--- src/rtl/alu_decode_pkg.sv ---
// Shared ALU definitions: data width, ALU op codes, RV32 opcode/funct constants
// and the command record passed from the decoder to the ALU stage.
`ifndef ALU_DEFINES_SV
`define ALU_DEFINES_SV
`define DATA_WIDTH 32
`endif

package alu_decode_pkg;

  localparam logic [5:0] OP_ALU_ADD  = 6'd0;
  localparam logic [5:0] OP_ALU_SUB  = 6'd1;
  localparam logic [5:0] OP_ALU_SLL  = 6'd2;
  localparam logic [5:0] OP_ALU_SLT  = 6'd3;
  localparam logic [5:0] OP_ALU_SLTU = 6'd4;
  localparam logic [5:0] OP_ALU_XOR  = 6'd5;
  localparam logic [5:0] OP_ALU_SRL  = 6'd6;
  localparam logic [5:0] OP_ALU_SRA  = 6'd7;
  localparam logic [5:0] OP_ALU_OR   = 6'd8;
  localparam logic [5:0] OP_ALU_AND  = 6'd9;
  // Reserved for producers other than the instruction decoder.
  localparam logic [5:0] OP_ALU_INV  = 6'h3f;

  localparam logic [6:0] OPC_OP      = 7'b0110011;
  localparam logic [6:0] OPC_OP_IMM  = 7'b0010011;
  localparam logic [6:0] FUNCT7_ZERO = 7'b0000000;
  localparam logic [6:0] FUNCT7_ALT  = 7'b0100000;

  localparam logic [2:0] F3_ADD  = 3'b000;
  localparam logic [2:0] F3_SLL  = 3'b001;
  localparam logic [2:0] F3_SLT  = 3'b010;
  localparam logic [2:0] F3_SLTU = 3'b011;
  localparam logic [2:0] F3_XOR  = 3'b100;
  localparam logic [2:0] F3_SR   = 3'b101;
  localparam logic [2:0] F3_OR   = 3'b110;
  localparam logic [2:0] F3_AND  = 3'b111;

  typedef struct packed {
    logic [5:0]             op;
    logic [`DATA_WIDTH-1:0] a;
    logic [`DATA_WIDTH-1:0] b;
    logic                   illegal;
  } alu_cmd_t;

  localparam alu_cmd_t CMD_NONE = '{op: OP_ALU_ADD, a: '0, b: '0, illegal: 1'b0};

endpackage

--- src/rtl/alu_decode_comb.sv ---
// Combinational RV32 OP / OP-IMM instruction to ALU command mapping.
// Anything the ALU cannot execute becomes an illegal ADD with zero operands.
module alu_decode_comb
  import alu_decode_pkg::*;
(
  input  logic [31:0]            instr,
  input  logic [`DATA_WIDTH-1:0] rs1_val,
  input  logic [`DATA_WIDTH-1:0] rs2_val,
  output alu_cmd_t               cmd
);

  logic [6:0] opcode;
  logic [2:0] funct3;
  logic [6:0] funct7;
  logic       is_op;
  logic       is_imm;
  logic       is_shift;
  logic       legal;
  logic [5:0] op_sel;
  logic       unused_fields;

  assign opcode   = instr[6:0];
  assign funct3   = instr[14:12];
  assign funct7   = instr[31:25];
  assign is_op    = (opcode == OPC_OP);
  assign is_imm   = (opcode == OPC_OP_IMM);
  assign is_shift = (funct3 == F3_SLL) || (funct3 == F3_SR);

  // rd and rs1 index fields are resolved by the register file, not here.
  assign unused_fields = ^{instr[19:15], instr[11:7]};

  always_comb begin
    // NOTE: every output gets a default first so no path can infer a latch.
    cmd    = '{op: OP_ALU_ADD, a: '0, b: '0, illegal: 1'b1};
    op_sel = OP_ALU_ADD;
    legal  = 1'b0;

    unique case (funct3)
      F3_ADD:  op_sel = OP_ALU_ADD;
      F3_SLL:  op_sel = OP_ALU_SLL;
      F3_SLT:  op_sel = OP_ALU_SLT;
      F3_XOR:  op_sel = OP_ALU_XOR;
      F3_SR:   op_sel = OP_ALU_SRL;
      F3_OR:   op_sel = OP_ALU_OR;
      F3_AND:  op_sel = OP_ALU_AND;
      default: op_sel = OP_ALU_ADD;
    endcase

    // funct7 ALT selects SUB only on register ADD and SRA on either shift-right.
    if (funct7 == FUNCT7_ALT && funct3 == F3_SR)
      op_sel = OP_ALU_SRA;
    if (funct7 == FUNCT7_ALT && funct3 == F3_ADD && is_op)
      op_sel = OP_ALU_SUB;

    if (is_op)
      legal = (funct3 != F3_SLTU) &&
              (funct7 == FUNCT7_ZERO ||
               (funct7 == FUNCT7_ALT && (funct3 == F3_ADD || funct3 == F3_SR)));
    else if (is_imm)
      legal = (funct3 != F3_SLTU) &&
              (!is_shift || funct7 == FUNCT7_ZERO ||
               (funct7 == FUNCT7_ALT && funct3 == F3_SR));

    if (legal) begin
      cmd.op      = op_sel;
      cmd.a       = rs1_val;
      cmd.illegal = 1'b0;
      if (is_op)
        cmd.b = rs2_val;
      else if (is_shift)
        cmd.b = {{(`DATA_WIDTH-5){1'b0}}, instr[24:20]};
      else
        cmd.b = {{(`DATA_WIDTH-12){instr[31]}}, instr[31:20]};
    end
  end

endmodule

--- src/rtl/alu_decode.sv ---
// Decoder stage: two-entry (output register + skid entry) valid/ready buffer
// around alu_decode_comb; in_ready depends only on state and rst.
module alu_decode
  import alu_decode_pkg::*;
(
  input  logic                   clk,
  input  logic                   rst,
  input  logic                   in_valid,
  output logic                   in_ready,
  input  logic [31:0]            in_instr,
  input  logic [`DATA_WIDTH-1:0] in_rs1_val,
  input  logic [`DATA_WIDTH-1:0] in_rs2_val,
  output logic                   out_valid,
  input  logic                   out_ready,
  output logic [5:0]             out_alu_op,
  output logic [`DATA_WIDTH-1:0] out_a,
  output logic [`DATA_WIDTH-1:0] out_b,
  output logic                   out_illegal,
  input  logic                   flush
);

  alu_cmd_t dec_cmd;
  alu_cmd_t out_cmd;
  alu_cmd_t skid_cmd;
  logic     skid_valid;
  logic     accept;
  logic     drain;

  alu_decode_comb u_comb (
    .instr   (in_instr),
    .rs1_val (in_rs1_val),
    .rs2_val (in_rs2_val),
    .cmd     (dec_cmd)
  );

  assign in_ready    = !skid_valid && !rst;
  assign accept      = in_valid && in_ready;
  assign drain       = out_valid && out_ready;

  assign out_alu_op  = out_cmd.op;
  assign out_a       = out_cmd.a;
  assign out_b       = out_cmd.b;
  assign out_illegal = out_cmd.illegal;

  always_ff @(posedge clk) begin
    // NOTE: sequential state uses non-blocking assignments only.
    if (rst) begin
      // NOTE: the command payloads are reset too, because the outputs must read zero after reset.
      out_valid  <= 1'b0;
      skid_valid <= 1'b0;
      out_cmd    <= CMD_NONE;
      skid_cmd   <= CMD_NONE;
    end else if (flush) begin
      out_valid  <= 1'b0;
      skid_valid <= 1'b0;
    end else if (!out_valid || drain) begin
      // Output slot is free this edge: skid entry is older, so it goes first.
      if (skid_valid) begin
        out_cmd    <= skid_cmd;
        out_valid  <= 1'b1;
        skid_valid <= 1'b0;
      end else if (accept) begin
        out_cmd   <= dec_cmd;
        out_valid <= 1'b1;
      end else begin
        out_valid <= 1'b0;
      end
    end else if (accept) begin
      skid_cmd   <= dec_cmd;
      skid_valid <= 1'b1;
    end
  end

endmodule

--- config.mk ---
export PLATFORM = asap7
export DESIGN_NAME = alu_decode
export DESIGN_NICKNAME = d
export VERILOG_FILES = /design/src/rtl/alu_decode_pkg.sv /design/src/rtl/alu_decode_comb.sv /design/src/rtl/alu_decode.sv
export SDC_FILE = /design/constraint.sdc
export NUM_CORES = 1
export LEC_CHECK = 0
export BUFFER_PORTS_ARGS = -buffer_cell BUFx2_ASAP7_75t_R
export CAP_MARGIN = 30
export CORE_UTILIZATION = 50
export CORNER = TC
export DETAILED_ROUTE_END_ITERATION = 10
export GPL_ROUTABILITY_DRIVEN = 0
export PLACE_DENSITY = 0.87
export REMOVE_ABC_BUFFERS = 1
export SLEW_MARGIN = 20
export SYNTH_ARGS = -nofsm -noshare
export SYNTH_HDL_FRONTEND = slang
export SYNTH_SLANG_ARGS = --single-unit
--- constraint.sdc ---
# times in ps, capacitances in fF
create_clock -name clk -period 260 [get_ports clk]
set_input_delay 39 -clock clk [delete_from_list [all_inputs] [get_ports clk]]
set_output_delay 39 -clock clk [all_outputs]
set_load 3 [all_outputs]
==> results of run 1 <==
final timing paths:
path	to	slack, ps	cells past startpoint
max reg2reg	out_a[26]$_SDFFE_PP0P_	9	5
max	out_a[26]$_SDFFE_PP0P_	9	5
min	out_valid$_SDFFE_PP0P_	8	5
min reg2reg	out_alu_op[0]$_SDFFE_PP0P_	67	1
worst min-delay path, cell delays in order:
cell and delay [ps]:
BUFx2 17, NOR2x1 11, BUFx3 19, NAND2x1 11
INVx1 7
state kept, by name, summed over array words and instances (netlist names):
register and flops:
skid_cmd 69, out_a 32, out_b 32, out_alu_op 4
out_illegal 1, out_valid 1, skid_valid 1
metal layers:
metal	vias up	wire length (um)	GRT usage (%)	part of all wire [%]
M4	91	262	4.03	12
M6	0	0	0	0
M5	0	87	3.21	4.1
M3	537	986	19.2	46
M2	4101	799	22.9	37
M1	3129	-	-	-
M7	-	0	0	0
power groups by stage:
stage,Sequential [mW],Combinational (mW),Clock [mW]
finish,0.668,0.172,0.561
global route,0.667,0.181,0.589
CTS,0.668,0.173,0.566
detailed placement,0.687,0.164,0
global placement,0.687,0.163,0
floorplan,0.686,0.0941,0
synthesized netlist by cell type (2+ instances only):
cell / count / share of area [%]
AND4x1: 4 / 0.41
DFFHQNx1: 140 / 41
AND2x2: 9 / 0.79
AOI21x1: 2 / 0.23
NOR2x1: 72 / 6.3
NAND2x1: 6 / 0.53
OA211x2: 70 / 8.2
BUFx3: 6 / 0.53
OR2x2: 2 / 0.18
BUFx6f: 2 / 0.29
OR3x1: 8 / 0.70
INVx2: 2 / 0.12
AO21x1: 39 / 3.4
AND3x1: 77 / 6.8
BUFx2: 69 / 5.1
OAI21x1: 4 / 0.47
AND5x1: 3 / 0.35
OA21x2: 70 / 7.2
INVx1: 143 / 6.3
AOI221x1: 2 / 0.41
AO221x1: 65 / 9.5
cell type report:
class	count	share of cell area (%)
multi-input combinational	438	37.9
sequential	140	33.5
timing repair buffer	247	17.1
inverter	145	5.27
clock buffer	27	3.62
tap	102	2.44
tie	2	0.0718
clock inverter	1	0.0599
cell families (layout without fill, tap and decap cells):
group / after synthesis / in the layout / share of synthesized area (%)
XOR/XNOR: 1 / 1 / 0.176
buffers and inverters: 223 / 420 / 12.5
other: 1 / 2 / 0.0439
AO/OA/AOI/OAI: 253 / 253 / 29.6
AND/OR/NAND/NOR: 184 / 184 / 16.6
flip-flops: 140 / 140 / 41.0
through the flow:
step           power (mW)  util (%)
2_1_floorplan       0.780         -
3_3_place_gp        0.849      59.3
3_5_place_dp        0.851      59.3
4_1_cts              1.41      62.9
5_1_grt              1.44      63.0
6_report             1.40      63.0
what timing repair did:
item	in CTS	in global routing
hold buffers	35	0
resized for setup	0	1
setup endpoints to repair	0	1
setup buffers	0	2
endpoints found under the hold margin	35	0
==> results by group, run 1 <==
Layout
  – Layout cell share with drive strength beyond 1: a little over two fifths
  – Fill count: slightly below 1,000
  – Area of the multi-input gates: approximately 46 um2
  – Final Cell Area: about 120 um2
  – Seq. cell area: a little over 40 um2
  – Non-Filler Instances: approximately 1,100
  – Commonest cells after routing, fill and taps aside: BUFx2, INVx1, DFFHQNx1
  – Nets: ~1,100
  – Commonest non-fill, non-tap cell in the layout: BUFx2
  – Synth-to-layout area growth: 22.3%
  – Ant diodes: 0

Power and ir drop
  – Pwr dens: 11,500 nW/um2
  – Sw Pwr: around 0.32 mW
  – Sw Ratio: 22.8%
  – Pint: about 1.1 mW
  – Clock power share: approximately two fifths
  – VDD IR max: around 3400 uV
  – Pleak: 120 nW
  – Flop pwr share: a little under half
  – Comb power frac: between 10 and 15%

Timing
  – Setup violators final: 0
  – Fin crit period: around 250 ps
  – Final period util: a little over nine tenths
  – WHS: slightly below 8 ps
  – Slew @ Worst Pin: approximately 82 ps
  – Final Hold Viols: 0
  – Fin Setup TNS: 0 ps
  – Clock skew: around 5.6 ps
  – RSZ-0062 raised after global routing: no
  – Slew headroom: around three quarters
  – F_max: 3980 MHz
  – Pins Over Slew Limit: 0
  – Worst setup margin: a little under 9 ps

Setup path
  – Max stage delay cell, worst path: DFFHQNx1
  – Critical path's top delay family: compound AO/OA/AOI/OAI gates
  – Type of element capturing the critical path: flop
  – CP Max Fanout: 40
  – Arrival time worst endpoint: 328 ps
  – CP Cell Sequence: OA21x2, OR3x1, BUFx6f, AO221x1, OA211x2
  – Worst r2r src: skid_valid$_SDFFE_PP0P_
  – Crit path buffers/inverters: 1
  – CP startpoint kind: flop
  – WP data required: 336 ps
  – CP max stage delay: 57 ps
  – Critical path class: flop to flop
  – Crit path from: skid_valid$_SDFFE_PP0P_

GRT
  – GRT Resource Usage Total: 10.1%
  – Number of global-route vias before repair: between 7,000 and 8,000
  – GRT overflow: 0
  – Pin count of the biggest net entering global routing: 59
  – First-pass GRT wire length: between 3000 and 4000 um

Placement
  – Port Buffers: around 160
  – Post-DP Area: between 100 and 150 um2
  – Dpl cells: 1,037
  – Final HPWL DP: ~1500 um
  – Pre-CTS WS: -45.5 ps

Routing
  – Initial drt markers: 232
  – DRC viols: 0
  – Detail Route Antenna Nets: 0
  – Drt first pass iters: 4
  – Via count of the routed design: about 7,900
  – Via-per-instance ratio: between 7 and 8
  – DR WL/cell: a little under 2 um
  – Drt total wl: between 2000 and 2500 um

Run
  – Maximum capacitance violations: 0

Logic synthesis
  – Dominant synthesized flop cell: DFFHQNx1
  – YS warnings: 1
  – Post-Syn Area: between 90 and 100 um2
  – Avg Synthesized Cell Area: between 0.1 and 0.15 um2
  – Async set or reset register ratio after synthesis: 0%
  – Cell count after synthesis: between 800 and 900
  – Yosys cell types: 28
  – Seq cells post-synth: 140
  – Sequential area share after synthesis: between 40% and 50%

Clock tree
  – Max Root-Sink Buffers: 2
  – Clock sink total: 140
  – Worst-skew pair later-pin latency: about 84 ps
  – Htree depth: 4
  – Root Driver: BUFx4
  – CTS tree: done
  – CTS Buf Count: 17
  – Clk slew on worst S/H paths: about 15 ps

Floorplan
  – Die Y: between 15 and 20 um
  – Die area: ~260 um2
  – Row count: slightly above 50
  – Initial Util: about 51%
  – Die Span X: between 15 and 20 um
  – Core area: slightly below 200 um2
  – Top Ports: roughly 170

Run status
  – Status: finished clean

Min path
  – Worst Hold Launch: flush
  – Hold Path Class: primary input to flop
Power figures use the tool's default switching activity.
==> inputs of run 2 (changes only) <==
GPL_TIMING_DRIVEN = 0   (was not set)
==> run 2 against run 1 <==
The flow now finishes with violations (negative setup slack). Final area up 5.6%. Maximum frequency down 6.8%. Die area is the same. Count of clock-buffer cells in the layout shrank 2. Total power is 15% higher. First-iteration DRC count rose by 13%. Clock skew is 2.8 ps higher. Worst setup slack lost 18 ps. Critical path type unchanged. Global-route usage up 1.3 points. Via count is 5.6% higher.
==> results by group, run 2 (same netlist as run 1, synthesis figures left out) <==
Run status
  – Status: complete, but fails checks (was finished clean)
  – Failing checks: negative setup slack

Setup path
  – Arrival time worst endpoint: 339 ps (was 328 ps)
  – CP max stage delay: 63 ps (was 57 ps)
  – CP dominant cell by count: BUFx6f
  – CP startpoint kind: flop (unchanged)
  – WP data required: 329 ps (was 336 ps)
  – CP Max Fanout: 6 (was 40)
  – Critical path's top delay family: simple AND/OR/NAND/NOR gates (was compound AO/OA/AOI/OAI gates)
  – CP Cell Sequence: NOR2x2, BUFx6f, OR3x2, BUFx6f, BUFx6f, OR3x1, OAI21x1, AO21x1 (was OA21x2, OR3x1, BUFx6f, AO221x1, OA211x2)
  – Critical path class: flop to flop (unchanged)
  – Crit path buffers/inverters: 3 (was 1)
  – Type of element capturing the critical path: flop (unchanged)
  – Max stage delay cell, worst path: DFFHQNx1 (unchanged)

Floorplan
  – Core area: 193 um2 (unchanged)
  – Die Y: 16.1 um (unchanged)
  – Row count: 51 (unchanged)
  – Top Ports: 174 (unchanged)
  – Die Span X: 16.1 um (unchanged)
  – Initial Util: 51.5% (unchanged)
  – Die area: 260 um2 (unchanged)

Power and ir drop
  – Pwr dens: 12,600 nW/um2 (was 11,500 nW/um2)
  – VDD IR max: 5460 uV (was 3450 uV)
  – Pleak: 137 nW (was 120 nW)

Timing
  – Final period util: 104% (was 96.6%)
  – Slew headroom: 57.7% (was 74.5%)
  – Pins Over Slew Limit: 0 (unchanged)
  – RSZ-0062 raised after global routing: yes (was no)
  – Worst setup margin: -9.45 ps (was 8.76 ps)
  – Slew @ Worst Pin: 135 ps (was 81.8 ps)
  – F_max: 3710 MHz (was 3980 MHz)
  – Final Hold Viols: 0 (unchanged)
  – Setup violators final: 74 (was 0)
  – Fin crit period: 269 ps (was 251 ps)
  – WHS: 5.57 ps (was 7.75 ps)
  – Clock skew: 8.38 ps (was 5.56 ps)

Clock tree
  – CTS Buf Count: 17 (unchanged)
  – Max Root-Sink Buffers: 2 (unchanged)
  – Clk slew on worst S/H paths: 17 ps (was 15 ps)
  – Htree depth: 4 (unchanged)
  – Clock sink total: 140 (unchanged)
  – CTS tree: done (unchanged)
  – Root Driver: BUFx4 (unchanged)
  – Worst-skew pair later-pin latency: 87 ps (was 84 ps)

Routing
  – Via count of the routed design: 8,301 (was 7,858)
  – Detail Route Antenna Nets: 0 (unchanged)
  – Drt total wl: 2470 um (was 2140 um)
  – DRC viols: 0 (unchanged)
  – Via-per-instance ratio: 7.41 (was 7.13)
  – DR WL/cell: 2.21 um (was 1.94 um)
  – Initial drt markers: 262 (was 232)
  – Drt first pass iters: 4 (unchanged)

GRT
  – Pin count of the biggest net entering global routing: 66 (was 59)
  – Number of global-route vias before repair: 7,766 (was 7,508)
  – GRT overflow: 0 (unchanged)
  – GRT Resource Usage Total: 11.3% (was 10.1%)
  – First-pass GRT wire length: 3850 um (was 3440 um)

Placement
  – Final HPWL DP: 1470 um (was 1480 um)
  – Port Buffers: 161 (unchanged)
  – Pre-CTS WS: -161 ps (was -45.5 ps)
  – Post-DP Area: 113 um2 (was 115 um2)

Layout
  – Synth-to-layout area growth: 29.2% (was 22.3%)
  – Ant diodes: 0 (unchanged)
  – Largest Register: skid_cmd (unchanged)
  – Commonest cells after routing, fill and taps aside: BUFx2, INVx1, DFFHQNx1 (unchanged)
  – Layout cell share with drive strength beyond 1: 44.5% (was 43.1%)
  – Nets: 1,107 (was 1,092)
  – Commonest non-fill, non-tap cell in the layout: BUFx2 (unchanged)
  – Fill count: 913 (was 966)
  – Util after Layout: 66.5% (was 63.0%)
  – Final Cell Area: 129 um2 (was 122 um2)
  – Max FFs per register: 69 (unchanged)

Min path
  – Hold Path Class: primary input to flop (unchanged)

Run
  – Maximum capacitance violations: 0 (unchanged)
## run 2: cell count changes in the layout (fill, tap and decap cells not counted), moves of 3 or more
| cell | previous run | this run |
|---|---|---|
| BUFx12f | 0 | 16 |
| BUFx3 | 29 | 21 |
| BUFx24 | 2 | 6 |
| BUFx2 | 200 | 197 |
| INVx5 | 0 | 3 |
| OA21x2 | 70 | 73 |
## run 2: final timing paths
kind                                                from                         end  slack, ps  cells after the start
worst min-delay path                        in_instr[14]   skid_cmd[67]$_SDFFE_PP0P_          6                      3
worst max-delay path              out_valid$_SDFFE_PP0P_  out_alu_op[2]$_SDFFE_PP0P_         -9                      8
worst max register to register    out_valid$_SDFFE_PP0P_  out_alu_op[2]$_SDFFE_PP0P_         -9                      8
worst min register to register  skid_cmd[0]$_SDFFE_PP0P_    out_illegal$_SDFFE_PP0P_         66                      2
## run 2: final cells by class
class	instances	area [um2]	share of cell area, %
inverters	145	6.44	5.01
flip-flops and latches	140	40.8	31.8
tie cells	2	0.0875	0.0680
clock buffers	25	5.85	4.55
repair buffers	258	24.6	19.1
clock inverters	6	0.816	0.635
multi-input cells	442	47.0	36.6
well taps	102	2.97	2.31
## run 2: power by group
group / switching (mW) / internal [mW]
clock: 0.278 / 0.491
sequential: 0.00485 / 0.661
combinational: 0.0894 / 0.0924
total: 0.373 / 1.24
## run 2: repair_timing
action / 4_1_cts / 5_1_grt
setup buffers: 26 / 7
setup endpoints to repair: 138 / 107
hold buffers: 37 / 0
gates resized for setup: 37 / 13
cloned: 7 / 1
endpoints found under the hold margin: 38 / 0
pin swaps: 27 / 24
## run 2: worst min-delay path: stages
cell    delay [ps]
BUFx2           24
AND4x1          20
AO21x1          19
## run 2: stage by stage
step           total power, mW  instances  setup TNS (ps)
2_1_floorplan            0.780        725          -37873
4_1_cts                   1.62       1115            -151
5_1_grt                   1.65       1120            -651
6_report                  1.62       1120            -372
3_5_place_dp             0.848       1016          -17393
3_3_place_gp             0.842        988          -56160
## run 2: routing by layer
metal	GRT usage, %	wire length, um
M7	0	0
M5	2.71	76
M2	26.2	929
M3	22.4	1160
M4	4.12	306
M6	0	0
==> inputs of run 3 (changes only) <==
CORE_UTILIZATION = 40   (was 50)
PLACE_DENSITY = 0.74   (was 0.87)
==> run 3 against run 2 <==
The flow still finishes with violations (negative setup slack). Critical path type unchanged. Die area increased by 22%. Sequential share of layout area down 0.44 points. Register-to-register slack worse by 28 ps. Maximum frequency shrank 9.5%. Clock skew decreased by 2.9 ps. Critical path depth is 1 higher. Routed wire length is 1.1% higher. Utilization is 14 points lower.
==> results by group, run 3 (same netlist as run 1, synthesis figures left out) <==
Timing
  – Final Hold Viols: 0 (unchanged)
  – Final period util: 115% (was 104%)
  – WHS: 4.26 ps (was 5.57 ps)
  – Clock skew: 5.44 ps (was 8.38 ps)
  – Setup violators final: 114 (was 74)
  – Slew @ Worst Pin: 159 ps (was 135 ps)
  – Worst setup margin: -37.9 ps (was -9.45 ps)
  – F_max: 3360 MHz (was 3710 MHz)
  – Fin Setup TNS: -2499 ps (was -372 ps)
  – Slew headroom: 50.3% (was 57.7%)
  – RSZ-0062 raised after global routing: yes (unchanged)
  – Pins Over Slew Limit: 0 (unchanged)
  – Fin crit period: 298 ps (was 269 ps)

GRT
  – M2 Track Usage GR: 23.6% (was 26.2%)
  – M4 Usage GRT: 2.99% (was 4.12%)
  – Number of global-route vias before repair: 7,760 (was 7,766)
  – Busiest grt layer: M2 (unchanged)
  – First-pass GRT wire length: 3940 um (was 3850 um)
  – GRT overflow: 0 (unchanged)
  – M3 GRT Util: 17.5% (was 22.4%)
  – Pin count of the biggest net entering global routing: 59 (was 66)
  – GRT Resource Usage Total: 9.53% (was 11.3%)

Clock tree
  – Clock sink total: 140 (unchanged)
  – Clk slew on worst S/H paths: 17 ps (about the same)
  – Worst-skew pair later-pin latency: 85 ps (was 87 ps)
  – CTS tree: done (unchanged)
  – Root Driver: BUFx4 (unchanged)
  – Max Root-Sink Buffers: 2 (unchanged)
  – CTS Buf Count: 17 (unchanged)
  – Htree depth: 4 (unchanged)

Floorplan
  – Initial Util: 40.4% (was 51.5%)
  – Die area: 316 um2 (was 260 um2)
  – Row count: 58 (was 51)
  – Die Y: 17.8 um (was 16.1 um)
  – Core area: 246 um2 (was 193 um2)
  – Top Ports: 174 (unchanged)
  – Die Span X: 17.8 um (was 16.1 um)

Setup path
  – CP Max Fanout: 7 (was 6)
  – Worst r2r src: skid_valid$_SDFFE_PP0P_ (was out_valid$_SDFFE_PP0P_)
  – R2R depth: 9 (was 8)
  – Arrival time worst endpoint: 374 ps (was 339 ps)
  – Critical path class: flop to flop (unchanged)
  – R2r setup slk: -38 ps (was -9 ps)
  – Type of element capturing the critical path: flop (unchanged)
  – Reg2reg end: out_b[21]$_SDFFE_PP0P_ (was out_alu_op[2]$_SDFFE_PP0P_)
  – WP data required: 337 ps (was 329 ps)
  – CP startpoint kind: flop (unchanged)

Layout
  – Commonest non-fill, non-tap cell in the layout: BUFx2 (unchanged)
  – Synth-to-layout area growth: 31.0% (was 29.2%)
  – Ant diodes: 0 (unchanged)
  – Final Cell Area: 130 um2 (was 129 um2)
  – Layout cell share with drive strength beyond 1: 44.7% (was 44.5%)
  – Nets: 1,110 (was 1,107)
  – Util after Layout: 53.0% (was 66.5%)
  – Largest Register: skid_cmd (unchanged)
  – Max FFs per register: 69 (unchanged)
  – Commonest cells after routing, fill and taps aside: BUFx2, INVx1, DFFHQNx1 (unchanged)
  – Non-Filler Instances: 1,138 (was 1,120)

Min path
  – WHS Endpoint: skid_cmd[68]$_SDFFE_PP0P_ (was skid_cmd[67]$_SDFFE_PP0P_)
  – Worst Hold Launch: in_instr[14] (unchanged)
  – Hold Path Class: primary input to flop (unchanged)
  – Hold Crit Depth: 3 (unchanged)

Routing
  – DR WL M3: 1120 um (was 1160 um)
  – DRC viols: 0 (unchanged)
  – Detail Route Antenna Nets: 0 (unchanged)
  – Drt first pass iters: 6 (was 4)
  – Wl on M2: 1040 um (was 929 um)
  – DR WL M4: 249 um (was 306 um)
  – Via count of the routed design: 8,205 (was 8,301)
  – DR WL/cell: 2.20 um (was 2.21 um)
  – Drt total wl: 2500 um (was 2470 um)
  – Via-per-instance ratio: 7.21 (was 7.41)
  – Initial drt markers: 230 (was 262)

Placement
  – Post-DP Area: 114 um2 (was 113 um2)
  – Final HPWL DP: 1490 um (was 1470 um)
  – Pre-CTS WS: -162 ps (was -161 ps)
  – Port Buffers: 161 (unchanged)
  – Dpl cells: 1,031 (was 1,016)

Power and ir drop
  – VDD IR max: 5370 uV (was 5460 uV)
  – Pwr dens: 12,300 nW/um2 (was 12,600 nW/um2)
  – Pleak: 139 nW (was 137 nW)
  – Total power: 1.61 mW (was 1.62 mW)

Run
  – Maximum capacitance violations: 0 (unchanged)

Run status
  – Failing checks: negative setup slack (unchanged)
  – Status: complete, but fails checks (unchanged)
==> run 3: worst max path at each step <==
stage | startpoint | to | slack (ps) | cells after the start
final | skid_valid$_SDFFE_PP0P_ | out_b[21]$_SDFFE_PP0P_ | -38 | 9
after global routing | skid_valid$_SDFFE_PP0P_ | out_a[1]$_SDFFE_PP0P_ | -41 | 9
after CTS | skid_valid$_SDFFE_PP0P_ | out_a[1]$_SDFFE_PP0P_ | -33 | 9
after detailed placement | in_instr[2] | out_b[29]$_SDFFE_PP0P_ | -162 | 7
after global placement | rst | skid_cmd[15]$_SDFFE_PP0P_ | -529 | 5
after floorplan | out_valid$_SDFFE_PP0P_ | skid_cmd[12]$_SDFFE_PP0P_ | -417 | 4
==> run 3: routing by layer <==
layer | vias to the layer above | part of all wire [%]
M1 | 3174 | -
M2 | 4391 | 42
M3 | 545 | 45
M4 | 95 | 10
M5 | 0 | 3.4
M6 | 0 | 0
M7 | - | 0
==> run 3: critical path, cell delays in order, from the launching register on <==
cell and delay, ps:
DFFHQNx2 63, BUFx6f 23, BUFx6f 16, OA21x2 18
OR3x1 38, BUFx6f 23, BUFx12f 18, BUFx12f 19
AO221x1 30, OA211x2 37
==> run 3: power by group <==
part	internal, mW	leakage [nW]	switching [mW]	total (mW)
logic	0.0941	99.0	0.0904	0.185
clock network	0.458	9.36	0.298	0.755
registers	0.660	30.9	0.00470	0.665
==> run 3: cell type report <==
type,count,area [um2]
repair buffers,263,25.8
fillers,1231,116
flip-flops and latches,140,40.8
clock buffers,23,5.35
well taps,116,3.38
multi-input cells,440,47.0
clock inverters,9,1.57
tie cells,2,0.0875
inverters,145,6.44
==> run 3: repair_timing <==
item,4_1_cts,5_1_grt
hold buffers,37,1
setup endpoints to repair,138,139
setup buffers,28,3
cloned,9,0
hold endpoints to repair,38,1
gates resized for setup,50,2
pin swaps,62,14
